**src/rtl/ac_motor_triangle_gen.sv**
```systemverilog
// ac_motor_triangle_gen: multi-channel phase-shifted triangle carrier for the PWM comparators.
// Shadowed half-period and per-channel phase offsets are applied at the trough,
// with peak/trough sync pulses and a lock flag.
// Optional macro AC_MOTOR_TRIANGLE_SYNC_EN adds the sync_in trough-forcing input.
module ac_motor_triangle_gen #(
    parameter int unsigned WIDTH     = 24,
    parameter int unsigned PERIOD_W  = 12,
    parameter int unsigned CHANNELS  = 3,
    parameter int unsigned P_DEFAULT = 1000
) (
    input  logic                               clk,
    input  logic                               reset_n,
    input  logic                               enable,
    input  logic [PERIOD_W-1:0]                period_in,
    input  logic [CHANNELS*(PERIOD_W+2)-1:0]   phase_in,
    input  logic                               period_load,
`ifdef AC_MOTOR_TRIANGLE_SYNC_EN
    input  logic                               sync_in,
`endif
    output logic [CHANNELS*WIDTH-1:0]          triangle,
    output logic                               top,
    output logic                               bottom,
    output logic                               lock
);

    localparam int unsigned PW = PERIOD_W + 2;  // position / offset width
    localparam int unsigned SW = PERIOD_W + 3;  // position + offset sum width
    localparam int unsigned CW = PERIOD_W + 4;  // signed sample compute width

    logic [PW-1:0]                    pos;
    logic [PERIOD_W-1:0]              p_act;
    logic [CHANNELS-1:0][PW-1:0]      off;
    logic [PERIOD_W-1:0]              sh_p;
    logic [CHANNELS*PW-1:0]           sh_ph;
    logic                             pending;

    logic [PW-1:0]                    four_p_c;
    logic                             p_zero_c;
    logic                             at_end_c;
    logic                             sync_c;
    logic                             wrap_c;
    logic                             apply_c;
    logic [CHANNELS-1:0][PW-1:0]      ph_c;
    logic [CHANNELS-1:0][WIDTH-1:0]   samp_c;
    logic [CHANNELS-1:0][PW-1:0]      off_nx_c;
    logic [PW-1:0]                    pos_nx_c;
    logic [CHANNELS*WIDTH-1:0]        tri_nx_c;
    logic                             top_nx_c;
    logic                             bottom_nx_c;
    logic                             lock_nx_c;

`ifdef AC_MOTOR_TRIANGLE_SYNC_EN
    assign sync_c = sync_in;
`else
    assign sync_c = 1'b0;
`endif

    // Trough / apply event decode
    always_comb begin
        four_p_c = {p_act, 2'b00};
        p_zero_c = (p_act == '0);
        at_end_c = (pos == four_p_c - PW'(1));
        wrap_c   = enable && !p_zero_c && (at_end_c || sync_c);
        apply_c  = pending && !period_load && (p_zero_c || !enable || wrap_c);
    end

    // Per-channel phase and triangle sample mapping
    always_comb begin : phase_map
        logic [SW-1:0]        sum;
        logic signed [CW-1:0] pv;
        logic signed [CW-1:0] pp;
        logic signed [CW-1:0] val;
        ph_c   = '0;
        samp_c = '0;
        sum    = '0;
        pv     = '0;
        pp     = '0;
        val    = '0;
        for (int k = 0; k < int'(CHANNELS); k++) begin
            sum = SW'(pos) + SW'(off[k]);
            if (sum >= SW'(four_p_c)) begin
                sum = sum - SW'(four_p_c);
            end
            ph_c[k] = PW'(sum);
            pv = signed'(CW'(ph_c[k]));
            pp = signed'(CW'(p_act));
            if (ph_c[k] < PW'({p_act, 1'b0})) begin
                val = pv - pp;
            end else begin
                val = (pp + pp + pp) - pv;
            end
            samp_c[k] = p_zero_c ? '0 : WIDTH'(val);
        end
    end

    // Shadow offsets, clamped against the incoming half-period
    always_comb begin
        off_nx_c = '0;
        for (int k = 0; k < int'(CHANNELS); k++) begin
            if (sh_ph[k*PW +: PW] >= {sh_p, 2'b00}) begin
                off_nx_c[k] = '0;
            end else begin
                off_nx_c[k] = sh_ph[k*PW +: PW];
            end
        end
    end

    // Next position, output samples, sync pulses and lock
    always_comb begin
        pos_nx_c    = pos;
        tri_nx_c    = triangle;
        top_nx_c    = 1'b0;
        bottom_nx_c = 1'b0;
        lock_nx_c   = lock;

        if (apply_c || p_zero_c) begin
            pos_nx_c = '0;
        end else if (enable) begin
            pos_nx_c = wrap_c ? '0 : pos + PW'(1);
        end

        if (p_zero_c) begin
            tri_nx_c = '0;
        end else if (enable) begin
            tri_nx_c    = samp_c;
            top_nx_c    = (ph_c[0] == PW'({p_act, 1'b0}));
            bottom_nx_c = (ph_c[0] == '0);
        end

        if (period_load || p_zero_c) begin
            lock_nx_c = 1'b0;
        end else if (wrap_c) begin
            if (!at_end_c) begin
                lock_nx_c = 1'b0;
            end else if (!pending) begin
                lock_nx_c = 1'b1;
            end
        end
    end

    // State and output registers
    always_ff @(posedge clk or negedge reset_n) begin
        if (!reset_n) begin
            pos      <= '0;
            p_act    <= PERIOD_W'(P_DEFAULT);
            off      <= '0;
            sh_p     <= '0;
            sh_ph    <= '0;
            pending  <= 1'b0;
            triangle <= '0;
            top      <= 1'b0;
            bottom   <= 1'b0;
            lock     <= 1'b0;
        end else begin
            if (period_load) begin
                sh_p    <= period_in;
                sh_ph   <= phase_in;
                pending <= 1'b1;
            end else if (apply_c) begin
                pending <= 1'b0;
            end
            if (apply_c) begin
                p_act <= sh_p;
                off   <= off_nx_c;
            end
            pos      <= pos_nx_c;
            triangle <= tri_nx_c;
            top      <= top_nx_c;
            bottom   <= bottom_nx_c;
            lock     <= lock_nx_c;
        end
    end

endmodule

```
**config.mk**
```make
export PLATFORM = ihp-sg13g2
export DESIGN_NAME = ac_motor_triangle_gen
export DESIGN_NICKNAME = d
export VERILOG_FILES = /design/src/rtl/ac_motor_triangle_gen.sv
export SDC_FILE = /design/constraint.sdc
export NUM_CORES = 1
export LEC_CHECK = 0
export ABC_AREA = 0
export BUFFER_PORTS_ARGS = -buffer_cell sg13g2_buf_2
export CAP_MARGIN = 20
export CORE_ASPECT_RATIO = 1.75
export CORE_MARGIN = 20
export CORE_UTILIZATION = 30
export DETAILED_ROUTE_END_ITERATION = 8
export GPL_ROUTABILITY_DRIVEN = 0
export SKIP_LAST_GASP = 1
export SYNTH_ARGS = -nofsm -noshare
export SYNTH_HDL_FRONTEND = slang
export SYNTH_SLANG_ARGS = --single-unit
```
**constraint.sdc**
```tcl
create_clock -name clk -period 4.3 [get_ports clk]
set_input_delay 0.86 -clock clk [delete_from_list [all_inputs] [get_ports clk]]
set_output_delay 0.86 -clock clk [all_outputs]
set_load 0.01 [all_outputs]
```
Word-level counts from Yosys, hierarchy flattened
Index checks and enable logic that the tools add are counted.
{"block": "classes", "n_reduce_logical": 18, "n_shift": 0, "n_addsub": 16, "bitwise": 0, "multipliers": 0, "eq_ne": 3, "muxes": 24, "n_div": 0, "magnitude_cmp": 9}
{"op": "$mux 72", "count": 2}
{"op": "$mux 14", "count": 9}
{"op": "$mux 16", "count": 3}
{"op": "$add 14x14->15", "count": 3}
{"op": "$ge 15x14->1", "count": 3}
{"op": "$sub 14x12->15", "count": 3}
{"op": "$ge 14x14->1", "count": 3}
{"op": "$lt 14x13->1", "count": 3}
{"op": "$sub 14x14->14", "count": 3}
{"op": "$sub 16x15->16", "count": 2}
{"op": "$sub 14x14->15", "count": 1}
{"op": "$add 13x12->14", "count": 1}
{"op": "$add 14x1->14 const B", "count": 1}
{"op": "$eq 14x13->1", "count": 1}
{"op": "$eq 14x14->1", "count": 1}
{"op": "$logic_not 14->1", "count": 1}
{"op": "$sub 14x1->14 const B", "count": 1}
{"op": "$add 12x12->13", "count": 1}
{"op": "$logic_not 12->1", "count": 1}
{"op": "$mux 1", "count": 10}
{"op": "$reduce_bool 2->1", "count": 4}
{"op": "$logic_and 1x1->1", "count": 4}
{"op": "$logic_or 1x1->1", "count": 4}
{"op": "$logic_not 1->1", "count": 3}
{"op": "other kinds (2)", "count": 2}
{"block": "totals", "ramBits": 0, "output_inout_bits": 75, "n_memories": 0, "latch_bits": 0, "in_bits": 58, "regBits": 198, "romBits": 0}

Longest topological paths before layout
Gate-level depths: netlist of run 1.
{"block": "logic_depth", "ltp_word": 8, "mapped_depth": 35}

Least setup slack after synthesis of run 1
OpenSTA, ideal clock, no wires.
{"block": "synth_path", "path_kind": "register -> register", "from": "register off[14] (netlist bit)", "to": "register triangle[27]", "path_slack_ns": 0.232, "setup_ns": 0.125, "arrival_time_ns": 3.942, "n_path_buf": 9, "path_stages_with_launch": 34, "path_cell_list": "dfrbpq_1 > buf_16 > a221oi_1 > a21oi_2 > buf_8 > a221oi_1 > or4_1 > buf_4 > a221oi_1 > or4_1 > buf_4 > a22oi_1 > xnor2_1 > xnor2_1 > buf_8 > or4_1 > buf_8 > a221oi_1 > nor4_1 > a221oi_1 > nand3b_1 > buf_8 > nand4_1 > a21oi_2 > nor2_2 > a221oi_1 > nand4_1 > buf_4 > nand3_1 > a21o_2 > buf_8 > nand3_1 > a221oi_1 > nor3_2"}
{"block": "synth_between", "elab_chain_cells": 7, "word_cells_on_any_way": 10, "classes_between": "add/sub (4); order compare (2); mux (4)"}
{"element": "from (decl)", "line": "32", "source": "logic [CHANNELS-1:0][PW-1:0] off;"}
{"element": "from (signal assigned)", "line": "164", "source": "off <= off_nx_c;"}
{"element": "$add 14x14->15 (*)", "line": "80", "source": "sum = SW'(pos) + SW'(off[k]);"}
{"element": "$sub 14x14->14 / $ge 15x14->1 (equally long branches)", "line": "82, 81"}
{"element": "$mux 14 (*)", "line": "81", "source": "if (sum >= SW'(four_p_c)) begin"}
{"element": "$sub 16x15->16 (tied with other cells)", "line": "90", "source": "val = (pp + pp + pp) - pv;"}
{"element": "$mux 16 (*)", "line": "87", "source": "if (ph_c[k] < PW'({p_act, 1'b0})) begin"}
{"element": "$mux 72 (*)", "line": "124", "source": "end else if (enable) begin"}
{"element": "$mux 72 (*)", "line": "122", "source": "if (p_zero_c) begin"}
{"element": "to (signal assigned)", "line": "167", "source": "triangle <= tri_nx_c;"}
{"element": "to (decl)", "line": "20", "source": "output logic [CHANNELS*WIDTH-1:0] triangle,"}
Every way passes the cells marked *; elsewhere a longest branch is shown, timed or not. The select of a mux whose other input is x is not followed.
A chain may end at the register's enable or synchronous reset.

Worst setup path in the final report of run 1
{"block": "layout_path", "from": "register pos[2]", "to": "register triangle[35]"}
{"block": "layout_between", "elab_chain_cells": 7, "word_cells_on_any_way": 10, "classes_between": "add/sub (4); order compare (2); mux (4)"}
{"element": "from (decl)", "line": "30", "source": "logic [PW-1:0] pos;"}
{"element": "from (signal assigned)", "line": "166", "source": "pos <= pos_nx_c;"}
{"element": "$add 14x14->15 (*)", "line": "80"}
{"element": "$sub 14x14->14 / $ge 15x14->1 (equally long branches)", "line": "82, 81"}
{"element": "$mux 14 (*)", "line": "81"}
{"element": "$sub 16x15->16 (tied with other cells)", "line": "90"}
{"element": "$mux 16 (*)", "line": "87"}
{"element": "$mux 72 (*)", "line": "124"}
{"element": "$mux 72 (*)", "line": "122"}
Marks and branches as above.

==> results_dict.tcl, run 1 <==
set metrics [dict create \
    synth_comb_area_leader "simple AND/OR/NAND/NOR gates" \
    min_period_ps 4640 \
    grt_overflow 0 \
    track_usage_pct 8.90 \
    yosysMostFrequentCell "nand2_1" \
    die_x_um 296 \
    drive_gt1_share_pct 14.7 \
    grt_pass1_wl_um 147000 \
    dr.pass1.iters 5 \
    slew_viol_final 0 \
    wl_metal2_um 51000 \
    antenna_found_initial 0 \
    htree_levels 5 \
    fp.dieH_um 487 \
    yosys.area.top_type "dfrbpq_1" \
    cts_hold_buffers 0 \
    area_growth_pct 25.4 \
    violations "max-fanout violations, negative setup slack" \
    synth_area_per_cell_sq_um 12.4 \
    tightestPinTransition_ps 665 \
    clkSinkCount 171 \
    ioPinCount 133 \
    dieArea_sq_mm 0.144 \
    clk_path_buf_depth 3 \
    start_kind "register" \
    diodes 0 \
    yosys_warnings 1 \
    port_buffers 132 \
    fmax_mhz 215 \
    status "finished, violations left" \
    cp_slowest_stage_delay_ps 240 \
    synth_area_leaders "dfrbpq_1 (24%), xnor2_1 (9.4%), o21ai_1 (6.3%), nand2_1 (5.6%), nor2_1 (5.3%)" \
    synth_mux_area_share_pct 2.54 \
    critPathArrivalTime_ps 4820 \
    wl_per_cell_um 28.9 \
    crit_required_ps 4470 \
    power_density_mw_per_mm2 301 \
    rsz0062_at_grt "true" \
    num_rows 117 \
    numCtsBuffers 49 \
    drv_fanout 1 \
    drtIter0Drc 1756 \
    n_tap_cell 0 \
    num_vias 22600 \
    clkTransAtPathRegs_ps 30 \
    synth-simple-area-share_pct 28.7 \
    path_common_cell "buf_2" \
    clock_latency_ps 300 \
    drc 0 \
    hpwl_um 81800 \
    syn_area_sq_mm 0.0343 \
    path_class "register to register" \
    syn_nets 2824 \
    fin_skew_ps 10.6 \
    syn_inst 2766 \
    grt_max_degree 17 \
    hold_viol_final 0 \
    relSlewSlack_pct 73.5 \
    wl_metal4_um 14200 \
    synth_compound_area_share_pct 20.5 \
    yosys-top-cells-count "nand2_1 (264), nor2_1 (252), buf_1 (243), o21ai_1 (239), xnor2_1 (223)" \
    end_kind "register" \
    routed_wl_um 102000 \
    vias_per_cell 6.43 \
    finalPower_w 0.0129 \
    peakVddDrop_mv 12.2 \
    cp_max_fo 4 \
    period_share_pct 108 \
    fillerInstances 7344 \
    synthFlopType "dfrbpq_1" \
    finalNetCount 3567 \
    setup_viol 42 \
    power_leakage_nw 4590 \
    cts_tree "built" \
    initial_core_util_pct 30.4 \
    grt_pass1_vias 20100 \
    metal3_length_um 36200 \
    synth_top_area_share_pct 24.4 \
    cts_root_buffer "buf_16" \
    final_antenna_net_count 0 \
    drv_cap 0 \
    core_area_sq_mm 0.113 \
    synth-seq-cells 171 \
    synth_cell_type_count 37 \
    critPathSlowestCell "a221oi_1" \
    setup_ws_ps -342 \
    seq_area_frac_synth_pct 24.4 \
    synth_xor_area_share_pct 11.7 \
    hold_class "register to register" \
    finish.utilization_pct 38.1 \
]
==> cells by family after synthesis <==
kind of cell | count (synthesis)
AOI/OAI and AO/OA | 667
xor gates and xnor gates | 277
buffers and inverters | 509
DFF | 171
muxes | 48
and+or+nand+nor | 1094
==> final cells by class <==
cell class / count / area [sq um] / area share, %
clock inverter: 11 / 59.9 / 0.139
multi-input combinational: 2086 / 22300 / 51.9
inverter: 137 / 755 / 1.76
sequential: 171 / 8390 / 19.5
clock buffer: 49 / 2220 / 5.17
timing repair buffer: 1064 / 9250 / 21.5
==> state kept, by name, summed over array words and instances (netlist names) <==
name      count
pending       1
triangle     45
sh_p         12
off          42
sh_ph        42
pos          14
p_act        12
bottom        1
lock          1
top           1
==> path summary, 6_finish.rpt <==
check                                     from                        to  slack (ps)  depth (start not counted)
max                         pos[2]$_DFFE_PN0P_  triangle[35]$_DFFE_PN0P_        -340                         35
min                        sh_p[8]$_DFFE_PN0P_      p_act[8]$_DFFE_PN1P_         290                          1
max reg2reg                 pos[2]$_DFFE_PN0P_  triangle[35]$_DFFE_PN0P_        -340                         35
min reg2reg                sh_p[8]$_DFFE_PN0P_      p_act[8]$_DFFE_PN1P_         290                          1
max in group asynchronous              reset_n       off[13]$_DFFE_PN0P_        2360                          6
min in group asynchronous              reset_n       off[14]$_DFFE_PN0P_         790                          1
==> layout by cell type (no fill, tap or decap), types with 33 or more instances in the layout <==
cell type  synthesis  routed
a21o_1            59      56
mux2_1            48      48
buf_2             78     239
a22oi_1          101     101
a221oi_1          86      86
xor2_1            54      54
o21ai_1          239     239
nor2_1           252     234
a21oi_1          164     131
nand2b_1          33      33
inv_1            134     143
nand3_1          110     110
nand2_1          264     258
buf_16             1      52
nand4_1           41      41
buf_1            243     752
nor3_1            77      66
dfrbpq_1         171     165
buf_8             16      52
xnor2_1          223     223
and2_1            66      62
or2_1             58      58
a21oi_2           17      50
==> worst max-delay path: cells and delay by family (launching register included) <==
kind	cells	cell delay, ps
AOI/OAI and AO/OA	12	1600
xor gates and xnor gates	2	170
and+or+nand+nor	10	1450
DFF	1	200
buffers and inverters	11	1090
==> metal layers <==
layer	up-vias	global-route usage, %	share of wire, %
Metal1	11100	-	-
Metal2	10200	23.8	50
Metal3	1310	11.2	36
Metal4	28	2.32	14
Metal5	-	0	0.12
==> metrics by stage <==
step	instances	instance area (sq um)	setup slack (ps)	hold WS [ps]	TNS (ps)
6_report	3518	43000	-342	290	-8830
5_1_grt	3518	43000	-663	311	-21060
4_1_cts	3454	41900	-128	293	-1680
3_5_place_dp	3254	38000	-461	263	-14090
3_3_place_gp	3254	38000	-420	265	-12170
2_1_floorplan	2766	34300	232	258	0
==> report_power, final <==
part | internal (W) | switching [W]
Sequential | 0.00265 | 0.000190
Combinational | 0.00344 | 0.00429
Clock | 0.00166 | 0.000703
Total | 0.00776 | 0.00518
==> repair_timing <==
item | 4_1_cts | 5_1_grt
endpoints found under the setup margin | 42 | 112
pin swaps | 120 | 162
setup buffers | 142 | 99
gates resized for setup | 88 | 110
Power figures use the tool's default switching activity.
==> inputs of run 2 (changes only) <==
--- a/config.mk
+++ b/config.mk
@@ -13,6 +13,7 @@
 export CORE_UTILIZATION = 30
 export DETAILED_ROUTE_END_ITERATION = 8
 export GPL_ROUTABILITY_DRIVEN = 0
+export RECOVER_POWER = 100
 export SKIP_LAST_GASP = 1
 export SYNTH_ARGS = -nofsm -noshare
 export SYNTH_HDL_FRONTEND = slang
==> run 2 against run 1 <==
Effect of this change: the flow still finishes with violations (max-fanout violations, negative setup slack); clock skew rose by 0.73 ps; register-to-register slack about the same; final cell count unchanged; global-route usage is the same; via count hardly changed; setup slack better by 6.0 ps; sequential power is essentially flat; worst hold slack lost 2.1 ps; combinational power is 0.9% lower.
==> results_dict.tcl, run 2 (synthesis gave the netlist of run 1 again) <==
set metrics [dict create \
    core_area_sq_mm 0.113 \
    wl_metal2_um 51400 \
    min_from "sh_p[8]$_DFFE_PN0P_" \
    hold_class "register to register" \
    setup_tns_ps -7780 \
    numCtsBuffers 49 \
    num_vias 22600 \
    tightestPinTransition_ps 674 \
    finish.utilization_pct 38.0 \
    path_class "register to register" \
    cts_hold_buffers 0 \
    dieArea_sq_mm 0.144 \
    relSlewSlack_pct 73.1 \
    drv_fanout 1 \
    cts_tree "built" \
    cp_max_fo 4 \
    peakVddDrop_mv 12.1 \
    violations "max-fanout violations, negative setup slack" \
    grt_pass1_vias 20100 \
    routed_wl_um 101000 \
    clk_path_buf_depth 3 \
    finalPower_w 0.0129 \
    hold_viol_final 0 \
    finalNetCount 3567 \
    antenna_found_initial 0 \
    critPathArrivalTime_ps 4810 \
    min_path_cells 1 \
    port_buffers 132 \
    path_common_cell "buf_2" \
    setup_ws_ps -336 \
    area_growth_pct 25.0 \
    wl_metal4_um 13600 \
    end_kind "register" \
    clkTransAtPathRegs_ps 30 \
    htree_levels 5 \
    drv_cap 0 \
    drtIter0Drc 1733 \
    slew_viol_final 0 \
    rsz0062_at_grt "true" \
    start_kind "register" \
    diodes 0 \
    placedCellCount 3254 \
    period_share_pct 108 \
    initial_core_util_pct 30.4 \
    num_rows 117 \
    die_x_um 296 \
    metal3_length_um 36100 \
    cp_slowest_stage_delay_ps 300 \
    status "finished, violations left" \
    dr.pass1.iters 5 \
    fin_skew_ps 11.3 \
    finalNonFillerCells 3518 \
    final_cell_mix "buf_1 (832), nand2_1 (259), o21ai_1 (239)" \
    fp.dieH_um 487 \
    ioPinCount 133 \
    cts_root_buffer "buf_16" \
    reg_top3 "triangle x45, off x42, sh_ph x42" \
    largest_reg_flops 45 \
    track_usage_pct 8.90 \
    critPathSlowestCell "or4_1" \
    final_antenna_net_count 0 \
    grt_pass1_wl_um 147000 \
    clock_latency_ps 300 \
    setup_viol 41 \
    grt_overflow 0 \
    max_flop_register "triangle" \
    fmax_mhz 216 \
    reg2reg_depth 36 \
    regToRegStartpoint "pos[0]$_DFFE_PN0P_" \
    power_leakage_nw 4590 \
    power_density_mw_per_mm2 300 \
    critPathLaunch "pos[0]$_DFFE_PN0P_" \
    wl_per_cell_um 28.8 \
    fillerInstances 7387 \
    vias_per_cell 6.42 \
    grt_max_degree 17 \
    clkSinkCount 171 \
    drc 0 \
    crit_required_ps 4470 \
    final_common_cell "buf_1" \
    n_tap_cell 0 \
    drive_gt1_share_pct 12.4 \
    hpwl_um 81800 \
    min_period_ps 4640 \
]
## run 2: cell types whose count changed in the layout (fill, tap and decap cells not counted)
cell and delta:
nand2_2 -1, buf_4 -1, nand2_1 +1, buf_1 +80, buf_2 -79
## run 2: final cells by class
class | instances | area, sq um | share of cell area (%)
clock buffers | 49 | 2220 | 5.19
clock inverters | 11 | 59.9 | 0.140
inverters | 137 | 755 | 1.76
multi-input cells | 2086 | 22300 | 52.1
flip-flops and latches | 171 | 8390 | 19.6
repair buffers | 1064 | 9100 | 21.2
## run 2: metrics by stage
| step | cell area (sq um) | hold slack, ps | worst slack, ps |
|---|---|---|---|
| 4_1_cts | 41900 | 293 | -128 |
| 3_3_place_gp | 38000 | 265 | -420 |
| 6_report | 42800 | 288 | -336 |
| 5_1_grt | 42800 | 311 | -663 |
| 2_1_floorplan | 34300 | 258 | 232 |
| 3_5_place_dp | 38000 | 263 | -461 |
## run 2: path summary, 6_finish.rpt
check,endpoint,slack [ps]
max,triangle[35]$_DFFE_PN0P_,-340
min,p_act[8]$_DFFE_PN1P_,290
max reg2reg,triangle[35]$_DFFE_PN0P_,-340
min reg2reg,p_act[8]$_DFFE_PN1P_,290
max in group asynchronous,off[13]$_DFFE_PN0P_,2220
min in group asynchronous,off[14]$_DFFE_PN0P_,850
## run 2: repair_timing
action	CTS	global route
setup endpoints to repair	42	112
pin swaps	120	162
gates resized for setup	88	110
setup buffers	142	99
## run 2: metal layers
metal   share of wire, %  track usage, %  vias up
Metal1                 -               -    11100
Metal5             0.012               0        -
Metal4                13            2.32        6
Metal2                51            23.8    10200
Metal3                36            11.2     1280
## run 2: report_power, final
part	internal (W)	switching, W	total [W]
registers	0.00265	0.000186	0.00284
clock network	0.00166	0.000701	0.00236
logic	0.00338	0.00428	0.00766
## run 2: worst max-delay path: cells and delay by family, from the launching register on
family	cells	cell delay (ps)
buffers and inverters	12	1160
xor gates and xnor gates	2	200
AOI/OAI and AO/OA	11	1370
DFF	1	190
and+or+nand+nor	11	1590
==> inputs of run 3 (changes only) <==
--- a/config.mk
+++ b/config.mk
@@ -11,6 +11,7 @@
 export CORE_ASPECT_RATIO = 1.75
 export CORE_MARGIN = 20
 export CORE_UTILIZATION = 30
+export CTS_CLUSTER_SIZE = 6
 export DETAILED_ROUTE_END_ITERATION = 8
 export GPL_ROUTABILITY_DRIVEN = 0
 export RECOVER_POWER = 100
==> constraint.sdc (replaced) <==
create_clock -name clk -period 4.3 [get_ports clk]
set_input_delay 0.215 -clock clk [delete_from_list [all_inputs] [get_ports clk]]
set_output_delay 0.215 -clock clk [all_outputs]
set_load 0.01 [all_outputs]
==> run 3 against run 2 <==
Effect of this change: the flow still finishes with violations (max-fanout violations, negative setup slack); final cell count decreased by 0.77%; count of clock-buffer cells in the layout unchanged; maximum frequency increased by 1.5%; via count decreased by 0.33%; clock skew decreased by 5.9 ps; largest cell class unchanged; critical path depth decreased by 2; highest routed layer unchanged; sequential power about the same; non-clock buffer count decreased by 27; die area unchanged; critical endpoint unchanged; worst hold slack got worse by 210 ps; routed wire length decreased by 0.99%.
==> results_dict.tcl, run 3 (synthesis gave the netlist of run 1 again) <==
set metrics [dict create \
    status "finished, violations left" \
    violations "max-fanout violations, negative setup slack" \
    critPathLaunch "pos[2]$_DFFE_PN0P_" \
    p_sw_share_pct 40.2 \
    grt_max_degree 17 \
    drv_fanout 1 \
    cell_internal_pwr_w 0.00748 \
    cts_root_buffer "buf_16" \
    fin_skew_ps 5.40 \
    clk_path_buf_depth 3 \
    end_kind "register" \
    drv_cap 0 \
    track_usage_pct 8.87 \
    peakVddDrop_mv 14.7 \
    clkPwrFrac_pct 18.8 \
    die_x_um 296 \
    n_tap_cell 0 \
    cts_hold_buffers 0 \
    dr.pass1.iters 7 \
    power_leakage_nw 4630 \
    dieArea_sq_mm 0.144 \
    grt_overflow 0 \
    grt_pass1_vias 20100 \
    relSlewSlack_pct 74.8 \
    drtIter0Drc 1969 \
    antenna_found_initial 0 \
    slew_viol_final 0 \
    finalPower_w 0.0125 \
    numCtsBuffers 49 \
    power_density_mw_per_mm2 297 \
    fmax_mhz 219 \
    setup_ws_ps -266 \
    num_vias 22500 \
    final_common_cell "buf_1" \
    fp.dieH_um 487 \
    reg_top3 "triangle x45, off x42, sh_ph x42" \
    wl_per_cell_um 28.7 \
    critPathArrivalTime_ps 4740 \
    diodes 0 \
    dpl_worst_slack_ps -447 \
    crit_required_ps 4470 \
    area_growth_pct 22.7 \
    final_cell_mix "buf_1 (834), nand2_1 (261), nor2_1 (243)" \
    min_period_ps 4570 \
    hold_class "input pin to register" \
    cp_max_fo 5 \
    max_flop_register "triangle" \
    register_area_sq_mm 0.00839 \
    setup_viol 27 \
    ioPinCount 133 \
    hold_viol_final 0 \
    drc 0 \
    cp_slowest_stage_delay_ps 220 \
    start_kind "register" \
    largest_reg_flops 45 \
    initial_core_util_pct 30.4 \
    drive_gt1_share_pct 10.4 \
    rsz0062_at_grt "true" \
    hpwl_um 81600 \
    fillerInstances 7427 \
    clkTransAtPathRegs_ps 20 \
    setup_tns_ps -4050 \
    grt_pass1_wl_um 147000 \
    vias_per_cell 6.45 \
    port_buffers 132 \
    cts_tree "built" \
    p_seq_share_pct 22.7 \
    core_area_sq_mm 0.113 \
    num_rows 117 \
    regToRegStartpoint "pos[2]$_DFFE_PN0P_" \
    period_share_pct 106 \
    path_class "register to register" \
    routed_wl_um 100000 \
    placedCellCount 3240 \
    tightestPinTransition_ps 632 \
    clkSinkCount 171 \
    clock_latency_ps 300 \
    whs_ps 78.1 \
    path_common_cell "buf_1" \
    multi_input_area_sq_mm 0.0221 \
    critPathSlowestCell "or4_1" \
    htree_levels 5 \
    finalNonFillerCells 3491 \
    min_from "period_in[3]" \
    p_comb_share_pct 58.5 \
    finalNetCount 3540 \
    netSwitchingPower_w 0.00502 \
    final_antenna_net_count 0 \
]
-- run 3: cell count changes in the layout (fill, tap and decap cells not counted), moves of 4 or more --
cell and change:
a21oi_1 +21, a21oi_2 -21, and2_1 +4, and2_2 -4
buf_2 -12, buf_4 +4, buf_8 -21, nor2_1 +9
nor2_2 -9, nor3_1 +7, nor3_2 -7
-- run 3: power groups by stage --
stage,Sequential [W],Combinational (W),Clock [W]
after detailed placement,0.00286,0.00683,0
after global routing,0.00288,0.00800,0.00244
after CTS,0.00285,0.00713,0.00237
after global placement,0.00286,0.00677,0
after floorplan,0.00280,0.00463,0
final,0.00284,0.00732,0.00235
-- run 3: metal layers --
metal / routed length (um) / vias to the layer above / global-route usage (%)
Metal5: 88 / - / 0
Metal4: 14000 / 13 / 1.75
Metal3: 35400 / 1387 / 11.0
Metal2: 50800 / 10100 / 24.5
Metal1: - / 11000 / -
-- run 3: worst max-delay path, delay by kind of cell, from the launching register on --
kind	cells	cell delay, ps
buffers and inverters	11	1140
and+or+nand+nor	10	1470
xor gates and xnor gates	3	310
AOI/OAI and AO/OA	10	1340
DFF	1	180
-- run 3: stage by stage --
stage                     util [%]  cell area, sq um
final                         37.3             42100
after global routing          37.3             42100
after CTS                     37.0             41700
after detailed placement      33.6             37900
after global placement        33.6             37900
after floorplan                  -             34300
-- run 3: worst paths after layout --
check	slack, ps	endpoint	depth (start not counted)
setup / recovery	-270	triangle[35]$_DFFE_PN0P_	34
hold / removal	80	sh_p[3]$_DFFE_PN0P_	3
setup reg to reg	-270	triangle[35]$_DFFE_PN0P_	34
hold reg to reg	270	p_act[8]$_DFFE_PN1P_	1
max in group asynchronous	2940	off[12]$_DFFE_PN0P_	6
min in group asynchronous	220	off[28]$_DFFE_PN0P_	1
-- run 3: area by class of cell --
type	count	share of cell area [%]
inverter	137	1.80
timing repair buffer	1037	20.4
clock buffer	49	5.28
sequential	171	19.9
clock inverter	11	0.142
multi-input combinational	2086	52.5
-- run 3: timing repair --
action	4_1_cts	5_1_grt
pin swaps	129	104
endpoints found under the setup margin	42	52
resized for setup	71	46
setup buffers	143	68
